$ cat src/rtl/seq_divider_pkg.sv
// Shared types and constants for the sequential restoring divider.
package seq_div_pkg;

    typedef enum logic [1:0] {
        IDLE = 2'd0,
        BUSY = 2'd1,
        DONE = 2'd2
    } div_state_t;

    // Operation codes of the neighbouring ALU; each divider step is an ALU_OP_SUB (a - b).
    localparam logic [2:0] ALU_OP_AND = 3'b000;
    localparam logic [2:0] ALU_OP_OR  = 3'b001;
    localparam logic [2:0] ALU_OP_ADD = 3'b010;
    localparam logic [2:0] ALU_OP_SUB = 3'b110;
    localparam logic [2:0] ALU_OP_SLT = 3'b111;

    localparam int DEFAULT_WIDTH   = 32;
    localparam int CNT_WIDTH       = $clog2(DEFAULT_WIDTH + 1);

    function automatic int cnt_width(input int width);
        return $clog2(width + 1);
    endfunction

endpackage

$ cat src/rtl/seq_divider_if.sv
// Command/result handshake bundle of seq_divider.
// SEQ_DIVIDER_SIGNED_EN adds the is_signed command field.
interface seq_divider_if #(parameter int WIDTH = 32);

    logic             in_valid;
    logic             in_ready;
    logic [WIDTH-1:0] dividend;
    logic [WIDTH-1:0] divisor;
`ifdef SEQ_DIVIDER_SIGNED_EN
    logic             is_signed;
`endif
    logic             out_valid;
    logic             out_ready;
    logic [WIDTH-1:0] quotient;
    logic [WIDTH-1:0] remainder;
    logic             div_by_zero;

    modport master (
`ifdef SEQ_DIVIDER_SIGNED_EN
        output is_signed,
`endif
        output in_valid, dividend, divisor, out_ready,
        input  in_ready, out_valid, quotient, remainder, div_by_zero
    );

    modport slave (
`ifdef SEQ_DIVIDER_SIGNED_EN
        input  is_signed,
`endif
        input  in_valid, dividend, divisor, out_ready,
        output in_ready, out_valid, quotient, remainder, div_by_zero
    );

endinterface

$ cat src/rtl/seq_divider_div_step.sv
// One combinational restoring-division step: shift, ripple subtract, select.
module div_step #(
    parameter int WIDTH = 32
) (
    input  logic [WIDTH-1:0] rem,
    input  logic [WIDTH-1:0] q,
    input  logic [WIDTH-1:0] divisor,
    output logic [WIDTH-1:0] rem_next,
    output logic [WIDTH-1:0] q_next
);

    logic [WIDTH:0]   shifted;
    logic [WIDTH:0]   sub_b;
    logic [WIDTH-1:0] diff;
    logic             carry;

    always_comb begin
        // NOTE: blocking assignments here: carry is a scratch variable rippled bit by bit within one evaluation.
        shifted = {rem, q[WIDTH-1]};
        sub_b   = ~{1'b0, divisor};
        carry   = 1'b1;
        diff    = '0;
        for (int i = 0; i < WIDTH; i++) begin
            diff[i] = shifted[i] ^ sub_b[i] ^ carry;
            carry   = (shifted[i] & sub_b[i]) | (carry & (shifted[i] ^ sub_b[i]));
        end
        // Carry out of the extra top bit means no borrow: shifted >= divisor.
        carry = (shifted[WIDTH] & sub_b[WIDTH]) | (carry & (shifted[WIDTH] ^ sub_b[WIDTH]));

        if (carry) begin
            rem_next = diff;
            q_next   = {q[WIDTH-2:0], 1'b1};
        end else begin
            rem_next = shifted[WIDTH-1:0];
            q_next   = {q[WIDTH-2:0], 1'b0};
        end
    end

endmodule

$ cat src/rtl/seq_divider.sv
// Multi-cycle restoring divider, one quotient bit per clock, valid/ready on both sides.
// Define SEQ_DIVIDER_SIGNED_EN for two's-complement operation selected by is_signed.
module seq_divider
    import seq_div_pkg::*;
#(
    parameter int WIDTH = 32
) (
    input  logic          clk,
    input  logic          rst,
    seq_divider_if.slave  bus
);

    localparam int CW = cnt_width(WIDTH);

    div_state_t       state;
    logic [CW-1:0]    cnt;
    logic [WIDTH-1:0] rem_r, q_r, dvs_r;
    logic [WIDTH-1:0] rem_next, q_next;
    logic [WIDTH-1:0] a_mag, b_mag, q_fix, r_fix;
    logic             in_ready_r, out_valid_r, dbz_r;
    logic [WIDTH-1:0] quotient_r, remainder_r;
    logic             neg_q, neg_r;
    logic             neg_q_in, neg_r_in;

    div_step #(.WIDTH(WIDTH)) u_step (
        .rem      (rem_r),
        .q        (q_r),
        .divisor  (dvs_r),
        .rem_next (rem_next),
        .q_next   (q_next)
    );

`ifdef SEQ_DIVIDER_SIGNED_EN
    logic a_neg, b_neg;
    assign a_neg    = bus.is_signed & bus.dividend[WIDTH-1];
    assign b_neg    = bus.is_signed & bus.divisor[WIDTH-1];
    assign a_mag    = a_neg ? -bus.dividend : bus.dividend;
    assign b_mag    = b_neg ? -bus.divisor  : bus.divisor;
    assign neg_q_in = a_neg ^ b_neg;
    assign neg_r_in = a_neg;
`else
    assign a_mag    = bus.dividend;
    assign b_mag    = bus.divisor;
    assign neg_q_in = 1'b0;
    assign neg_r_in = 1'b0;
`endif

    // Truncation toward zero: quotient sign from both operands, remainder follows the dividend.
    assign q_fix = neg_q ? -q_next   : q_next;
    assign r_fix = neg_r ? -rem_next : rem_next;

    always_ff @(posedge clk or posedge rst) begin
        if (rst) begin
            state       <= IDLE;
            cnt         <= '0;
            rem_r       <= '0;
            q_r         <= '0;
            dvs_r       <= '0;
            neg_q       <= 1'b0;
            neg_r       <= 1'b0;
            in_ready_r  <= 1'b1;
            out_valid_r <= 1'b0;
            quotient_r  <= '0;
            remainder_r <= '0;
            dbz_r       <= 1'b0;
        end else begin
            case (state)
                IDLE: begin
                    if (bus.in_valid) begin
                        in_ready_r <= 1'b0;
                        if (bus.divisor == '0) begin
                            state       <= DONE;
                            out_valid_r <= 1'b1;
                            quotient_r  <= '1;
                            remainder_r <= bus.dividend;
                            dbz_r       <= 1'b1;
                        end else begin
                            state <= BUSY;
                            cnt   <= CW'(WIDTH);
                            rem_r <= '0;
                            q_r   <= a_mag;
                            dvs_r <= b_mag;
                            neg_q <= neg_q_in;
                            neg_r <= neg_r_in;
                        end
                    end
                end
                BUSY: begin
                    rem_r <= rem_next;
                    q_r   <= q_next;
                    cnt   <= cnt - 1'b1;
                    // The last step's result is committed on the same edge that enters DONE.
                    if (cnt == CW'(1)) begin
                        state       <= DONE;
                        out_valid_r <= 1'b1;
                        quotient_r  <= q_fix;
                        remainder_r <= r_fix;
                        dbz_r       <= 1'b0;
                    end
                end
                DONE: begin
                    if (bus.out_ready) begin
                        state       <= IDLE;
                        out_valid_r <= 1'b0;
                        in_ready_r  <= 1'b1;
                    end
                end
                default: state <= IDLE;
            endcase
        end
    end

    assign bus.in_ready    = in_ready_r;
    assign bus.out_valid   = out_valid_r;
    assign bus.quotient    = quotient_r;
    assign bus.remainder   = remainder_r;
    assign bus.div_by_zero = dbz_r;

endmodule

$ cat src/flat_wrapper.sv
// flat-port wrapper written by rule: the top's interface ports become plain ports
module seq_divider_flat import seq_div_pkg::*;
#(
    parameter int WIDTH = 32
)
  (clk, rst, bus_in_valid, bus_dividend, bus_divisor, bus_out_ready, bus_in_ready, bus_out_valid, bus_quotient, bus_remainder, bus_div_by_zero);
  seq_divider_if #(.WIDTH(WIDTH)) bus_i ();
  input  logic clk;
  input  logic rst;
  input wire logic [$bits(bus_i.in_valid)-1:0] bus_in_valid;
  input wire logic [$bits(bus_i.dividend)-1:0] bus_dividend;
  input wire logic [$bits(bus_i.divisor)-1:0] bus_divisor;
  input wire logic [$bits(bus_i.out_ready)-1:0] bus_out_ready;
  output wire logic [$bits(bus_i.in_ready)-1:0] bus_in_ready;
  output wire logic [$bits(bus_i.out_valid)-1:0] bus_out_valid;
  output wire logic [$bits(bus_i.quotient)-1:0] bus_quotient;
  output wire logic [$bits(bus_i.remainder)-1:0] bus_remainder;
  output wire logic [$bits(bus_i.div_by_zero)-1:0] bus_div_by_zero;
  assign bus_i.in_valid = bus_in_valid;
  assign bus_i.dividend = bus_dividend;
  assign bus_i.divisor = bus_divisor;
  assign bus_i.out_ready = bus_out_ready;
  assign bus_in_ready = bus_i.in_ready;
  assign bus_out_valid = bus_i.out_valid;
  assign bus_quotient = bus_i.quotient;
  assign bus_remainder = bus_i.remainder;
  assign bus_div_by_zero = bus_i.div_by_zero;
  seq_divider #(.WIDTH(WIDTH)) u_core (.clk(clk), .rst(rst), .bus(bus_i));
endmodule
$ cat config.mk
export PLATFORM = asap7
export DESIGN_NAME = seq_divider_flat
export DESIGN_NICKNAME = d
export VERILOG_FILES = /design/src/rtl/seq_divider_pkg.sv /design/src/rtl/seq_divider_if.sv /design/src/rtl/seq_divider_div_step.sv /design/src/rtl/seq_divider.sv /design/src/flat_wrapper.sv
export SDC_FILE = /design/constraint.sdc
export NUM_CORES = 1
export LEC_CHECK = 0
export BUFFER_PORTS_ARGS = -buffer_cell BUFx2_ASAP7_75t_R
export CAP_MARGIN = 20
export CORE_ASPECT_RATIO = 0.5
export CORE_MARGIN = 1.2
export CORE_UTILIZATION = 53
export CORNER = TC
export CTS_CLUSTER_SIZE = 30
export DETAILED_ROUTE_END_ITERATION = 6
export PLACE_DENSITY = 0.84
export SLEW_MARGIN = 10
export SYNTH_ARGS = -nofsm -noshare
export SYNTH_HDL_FRONTEND = slang
export SYNTH_SLANG_ARGS = --single-unit
$ cat constraint.sdc
# times in ps, capacitances in fF
create_clock -name clk -period 1480 [get_ports clk]
set_input_delay 222 -clock clk [delete_from_list [all_inputs] [get_ports clk]]
set_output_delay 222 -clock clk [all_outputs]
set_load 1 [all_outputs]
==> results.md, run 1 <==
* Clock share of power at 17.9%
* Reg-to-reg startpoint: u_core.dvs_r[0]
* Hold_sp: u_core.bus.quotient[13]
* Worst Path Arrival at 1706 ps
* Worst setup path startpoint: u_core.dvs_r[0]
* Storage element area at 64.8 um2
* CP max FO at 13
* CP Capture Type: flip-flop
* Initial DRC Count at 311
* Leading area contributor after synthesis: DFFASRHQNx1
* Nets at 1270
* Flops & latches, synth at 171
* Synth area leaders: DFFASRHQNx1, OA211x2, OA21x2
* Fraction of layout cells with a size suffix above 1 at 31.3%
* Worst Hold End: u_core.bus.quotient[13]
* Pin count of the biggest net entering global routing at 145
* Ant. Diodes at 0
* Number of global-route vias before repair at 8341
* Non-Filler Instances at 1265
* R2R depth at 68
* Die height at 13.5 um
* CP Buf/Inv Count at 31
* Share of the synthesized area in the top cell type at 49.5%
* Post-Route WL at 2.82 mm
* M3 Routed Length at 1.31 mm
* Post-route minimum period at 1638 ps
* Worst slack at placement at -155 ps
* Full die area at 333 um2
* Total I/O pin count at 135
* Final worst setup slack at -158 ps
* Num CTS Buffers at 17
* Max cap viols at 0
* Clk_skew at 8.63 ps
* Core ar. at 239 um2
* Residual DRC at 0
* Final Instance Area at 158 um2
* Starting Density at 54.7%
* Critical path's slowest cell: DFFASRHQNx1
* Die width at 24.6 um
* Final Max Slew Viols at 0
* NetSw at 0.334 mW
* Xor-xnor portion of the synthesized cell area at 0.368%
* Total global-route track usage at 10.4%
* Vias per Instance at 7.50
* Largest family of logic cells by synthesized area: compound AO/OA/AOI/OAI gates
* Status: finished with violations
* P_int at 0.534 mW
* Wire length per cell at 2.23 um
* Final hold viol count at 0
* Crit path max-delay family: adder cells
* FILL cells at 1140
* Power per cell area at 5510 nW/um2
* Slew margin rel. at 16.7%
* CTS tree: done
* Via count at 9485
* Setup Viol. Count Final at 66
* Switching share of power at 38.5%
* Clock-pin transition on the worst setup and hold timing paths at 13 ps
* Tcrit/Tclk final at 111%
* Worst Hold Class: flip-flop to flip-flop
* WHS Path Cells at 1
* Cells after Synth at 870
* R2r setup slk at -158 ps
* Commonest cells after routing, fill and taps aside: DFFASRHQNx1, TIEHIx1, INVx1, BUFx2, NAND2x1
* Synth Cell Area at 131 um2
* Placed inst area at 149 um2
* Dpl cells at 1229
* Wl on M2 at 924 um
* GR Overflow Total at 0
* RSZ-0062 raised after global routing: true
* Clock Latency Late Sink at 81 ps
* GP Congestion at 0.563
* Sequential Power Share at 31.5%
* Leak Pwr at 109 nW
* Worst R2R End: u_core.bus.remainder[31]
* Setup crit start kind: flip-flop
* Compound-Gate Fraction of Synth Area at 26.6%
* Worst hold slack at 57.5 ps
* WL M4 at 429 um
* Hpwl dp at 2.07 mm
* Post-CTS Hold Fix Bufs at 0
* Failing checks: setup timing
* Total iterations of the first detailed-routing run at 4
* Max Fclk at 611 MHz
* CP max stage delay at 53 ps
* Sequential area share after synthesis at 49.5%
* Synth warnings at 1
* Area grow syn2layout at 20.4%
* H-tree levels at 4
* VDD IR max at 2.06 mV
* Cell Rows at 40
* Post-synthesis simple-gate area fraction at 10.1%
* Antenna Nets Post-Route at 0
* Logic pwr share at 50.6%
* First-pass GRT wire length at 4.45 mm
* CP required at 1548 ps
* Clock Path Buffers at 2
* Multi-input logic area at 54.7 um2
* PortBufs at 134
* Yosys cell types at 30
* Clock Sinks at 171
* Average size of a mapped cell at 0.150 um2
* Setup CP Type: flip-flop to flip-flop
* Adder-cell share of the synthesized area at 4.68%
* Worst Tran Pin Value at 266 ps
* Clk root buf: BUFx8
==> worst max path at each step <==
stage                                    end  slack, ps  depth (start not counted)
floorplan           u_core.bus.remainder[29]        -90                         67
detailed placement  u_core.bus.remainder[31]       -155                         68
global route        u_core.bus.remainder[31]       -241                         68
CTS                 u_core.bus.remainder[31]       -166                         68
finish              u_core.bus.remainder[31]       -158                         68
global placement     u_core.bus.remainder[0]       -129                         68
==> registers in the layout, indices dropped and copies added, names as in the netlist <==
| name | cells |
|---|---|
| u_core.bus.quotient | 32 |
| u_core.bus.remainder | 32 |
| u_core.dvs_r | 32 |
| u_core.q_r | 32 |
| u_core.rem_r | 32 |
| u_core.cnt | 6 |
| u_core.state | 2 |
| u_core.bus.div_by_zero | 1 |
| u_core.bus.in_ready | 1 |
| u_core.bus.out_valid | 1 |
==> per-stage QoR <==
step           setup TNS [ps]  util [%]  total power, mW
2_1_floorplan           -4705         -            0.634
3_3_place_gp            -7657      62.3            0.700
3_5_place_dp            -9374      62.3            0.709
4_1_cts                -10132      65.6            0.868
5_1_grt                -14942      65.9            0.897
6_report                -9450      65.9            0.868
==> metal layers <==
layer | track usage (%) | up-vias | share of wire [%]
M7 | 0 | - | 0
M4 | 3.03 | 136 | 15
M5 | 3.94 | 4 | 5.6
M2 | 25.6 | 5166 | 33
M1 | - | 3279 | -
M3 | 19.0 | 900 | 46
M6 | 0 | 0 | 0
==> cells in the mapped netlist <==
cell,count
AO32x1,1
AND2x2,9
AOI22x1,34
AND4x1,2
BUFx3,9
NAND2x1,74
AO22x2,2
OR2x2,11
AND3x1,35
NAND3x1,1
OR4x1,5
XOR2x2,1
OA21x2,69
INVx1,147
OAI22x1,20
OA211x2,64
DFFASRHQNx1,171
NAND2x2,1
AO21x1,62
AO22x1,1
FAx1,30
OAI21x1,5
TIEHIx1,1
BUFx2,50
XNOR2x2,2
OR3x1,3
BUFx6f,4
AOI21x1,50
NOR2x1,2
OR5x1,4
==> final cells by class <==
type,count,area share [%]
Timing Repair Buffer,176,9.14
Clock buffer,26,4.31
Tap cell,80,1.48
Multi-Input combinational cell,488,34.7
Inverter,147,4.11
Tie cell,171,4.75
Clock inverter,6,0.361
Sequential cell,171,41.1
==> power by group through the flow <==
| stage | Combinational [mW] | Clock [mW] | Sequential [mW] |
|---|---|---|---|
| CTS | 0.439 | 0.156 | 0.273 |
| global route | 0.460 | 0.160 | 0.277 |
| detailed placement | 0.433 | 0 | 0.276 |
| finish | 0.439 | 0.155 | 0.274 |
| global placement | 0.426 | 0 | 0.274 |
| floorplan | 0.364 | 0 | 0.270 |
==> cells by family (layout without fill, tap and decap cells) <==
logic type | Yosys count | in the layout
other | 1 | 171
flip-flops | 171 | 171
adder cells (fa/ha/maj) | 30 | 30
XOR/XNOR | 3 | 3
buffers and inverters | 210 | 355
AND/OR/NAND/NOR | 147 | 147
AO/OA/AOI/OAI | 308 | 308
==> what timing repair did <==
item | in CTS | in global routing
setup endpoints to repair | 66 | 66
cloned | 1 | 0
gates resized for setup | 4 | 0
setup buffers | 2 | 0
pin swaps | 5 | 2
Power figures use the tool's default switching activity.
==> inputs of run 2 (changes only) <==
--- a/config.mk
+++ b/config.mk
@@ -7,7 +7,7 @@
 export LEC_CHECK = 0
 export BUFFER_PORTS_ARGS = -buffer_cell BUFx2_ASAP7_75t_R
 export CAP_MARGIN = 20
-export CORE_ASPECT_RATIO = 0.5
+export CORE_ASPECT_RATIO = 0.6
 export CORE_MARGIN = 1.2
 export CORE_UTILIZATION = 53
 export CORNER = TC
==> results.md, run 2 (synthesis results as in run 1) <==
* Final Power at 0.839 mW (-3.4%)
* Crit path max-delay family: adder cells
* Worst Hold Class: flip-flop to flip-flop
* NetSw at 0.330 mW (-1.4%)
* Max cap viols at 0 (unchanged)
* Antenna Nets Post-Route at 0 (unchanged)
* Total global-route track usage at 10.7% (+0.36 points)
* GR Overflow Total at 0 (unchanged)
* Worst Tran Pin Value at 260 ps (-6.09 ps)
* Power per cell area at 5380 nW/um2 (-2.4%)
* Area grow syn2layout at 19.1%
* Slew margin rel. at 18.6% (+1.9 points)
* Vias per Instance at 7.40 (-1.4%)
* RSZ-0062 raised after global routing: true
* Final hold viol count at 0 (unchanged)
* Ant. Diodes at 0 (unchanged)
* Total I/O pin count at 135 (unchanged)
* Setup crit start kind: flip-flop
* Hpwl dp at 2.01 mm (-2.5%)
* Nets at 1276 (+0.47%)
* Dpl cells at 1234 (+0.41%)
* Commonest cells after routing, fill and taps aside: DFFASRHQNx1, TIEHIx1, INVx1, BUFx2, NAND2x1
* Critical path's slowest cell: DFFASRHQNx1
* VDD IR max at 1.91 mV (-7.1%)
* Status: finished with violations
* Clk root buf: BUFx4
* Die width at 22.7 um (-7.9%)
* Clock-pin transition on the worst setup and hold timing paths at 16 ps (+3 ps)
* Total iterations of the first detailed-routing run at 4 (unchanged)
* Pin count of the biggest net entering global routing at 108 (-26%)
* Clock share of power at 13.9% (-4.0 points)
* Cell Rows at 44 (+10%)
* P_int at 0.509 mW (-4.7%)
* Fraction of layout cells with a size suffix above 1 at 31.7% (+0.40 points)
* Non-Filler Instances at 1277 (+0.95%)
* CP Buf/Inv Count at 30 (-3.2%)
* Logic pwr share at 53.5% (+2.9 points)
* Most frequent CP cell: FAx1
* Residual DRC at 0 (unchanged)
* Post-route minimum period at 1652 ps (+14.7 ps)
* CP required at 1543 ps (-5 ps)
* Final worst setup slack at -172 ps (-14.7 ps)
* Wire length per cell at 2.24 um (+0.46%)
* Worst slack at placement at -168 ps (-12.8 ps)
* Num CTS Buffers at 17 (unchanged)
* Final Max Slew Viols at 0 (unchanged)
* Clock Latency Late Sink at 87 ps (+6 ps)
* Clock Path Buffers at 2 (unchanged)
* Post-Route WL at 2.86 mm (+1.4%)
* Setup Viol. Count Final at 66 (unchanged)
* Clk_skew at 5.81 ps (-2.81 ps)
* Clock Sinks at 171 (unchanged)
* Starting Density at 54.6% (-0.19 points)
* First-pass GRT wire length at 4.53 mm (+1.8%)
* CTS tree: done
* Setup CP Type: flip-flop to flip-flop
* CP max FO at 18 (+5)
* FILL cells at 1221 (+7.1%)
* H-tree levels at 4 (unchanged)
* Die height at 14.6 um (+7.8%)
* Via count at 9445 (-0.42%)
* GP Congestion at 0.554 (-1.5%)
* Initial DRC Count at 377 (+21%)
* Failing checks: setup timing
* Worst Path Arrival at 1715 ps (+9 ps)
* Sequential Power Share at 32.6% (+1.1 points)
* Switching share of power at 39.3% (+0.80 points)
* Core Util, Final at 65.0% (-0.92 points)
* Tcrit/Tclk final at 112% (+1.0 points)
* Max Fclk at 605 MHz (-0.89%)
* Leak Pwr at 106 nW (-2.7%)
* Worst hold slack at 57.3 ps (-0.219 ps)
* PortBufs at 134 (unchanged)
* Number of global-route vias before repair at 8527 (+2.2%)
* CP max stage delay at 61 ps (+8 ps)
* Full die area at 331 um2 (-0.63%)
* CP Capture Type: flip-flop
* Post-CTS Hold Fix Bufs at 0 (unchanged)
* Core ar. at 240 um2 (+0.34%)
run 2: cell types whose count changed in the layout (fill, tap and decap cells not counted), sizes merged:
| cell | change |
|---|---|
| BUF | +6 |
| INV | -2 |
run 2: what timing repair did:
action                     CTS  global route
gates resized for setup      4             4
setup buffers                7             5
pin swaps                    3             3
setup endpoints to repair   66            66
cloned                       1             0
hold endpoints to repair     0             0
run 2: power by group through the flow:
stage / registers [mW] / logic [mW] / clock network, mW
2_1_floorplan: 0.270 / 0.364 / 0
3_3_place_gp: 0.275 / 0.424 / 0
3_5_place_dp: 0.276 / 0.430 / 0
4_1_cts: 0.273 / 0.441 / 0.117
5_1_grt: 0.277 / 0.470 / 0.121
6_report: 0.274 / 0.449 / 0.116
run 2: worst reg2reg max path, delay by kind of cell, from the launching register on:
| kind | cells | stage delay (ps) |
|---|---|---|
| AO/OA/AOI/OAI | 4 | 102 |
| adder cells (fa/ha/maj) | 30 | 763 |
| buffers and inverters | 30 | 619 |
| flip-flops | 1 | 61 |
| AND/OR/NAND/NOR | 3 | 84 |
run 2: layout make-up:
type / count / area [um2] / area share (%)
timing repair buffer: 182 / 14.7 / 9.41
sequential: 171 / 64.8 / 41.6
clock inverter: 4 / 0.306 / 0.196
tap: 88 / 2.57 / 1.65
tie: 171 / 7.48 / 4.80
clock buffer: 26 / 4.78 / 3.07
inverter: 147 / 6.47 / 4.15
multi-input combinational: 488 / 54.9 / 35.2
run 2: worst paths after layout:
check / from / endpoint / slack (ps) / cells after the start
setup / recovery: u_core.q_r[31] / u_core.bus.remainder[7] / -172 / 67
hold / removal: u_core.bus.quotient[30] / u_core.bus.quotient[30] / 57 / 1
setup reg to reg: u_core.q_r[31] / u_core.bus.remainder[7] / -172 / 67
hold reg to reg: u_core.bus.quotient[30] / u_core.bus.quotient[30] / 57 / 1
max in group asynchronous: rst / u_core.bus.quotient[13] / 1125 / 3
min in group asynchronous: rst / u_core.bus.quotient[27] / 152 / 2
run 2: per-stage QoR:
step	setup TNS, ps	instance area (um2)
after floorplan	-4705	139
after global placement	-8281	149
after detailed placement	-10051	149
after CTS	-10779	155
after global routing	-15122	156
final	-10190	156
run 2: metal layers:
| layer | wire (um) | track usage, % | vias to the layer above |
|---|---|---|---|
| M1 | - | - | 3289 |
| M2 | 1010 | 26.6 | 5267 |
| M3 | 1340 | 19.6 | 782 |
| M4 | 391 | 3.37 | 107 |
| M5 | 123 | 3.49 | 0 |
| M6 | 0 | 0 | 0 |
| M7 | 0 | 0 | - |
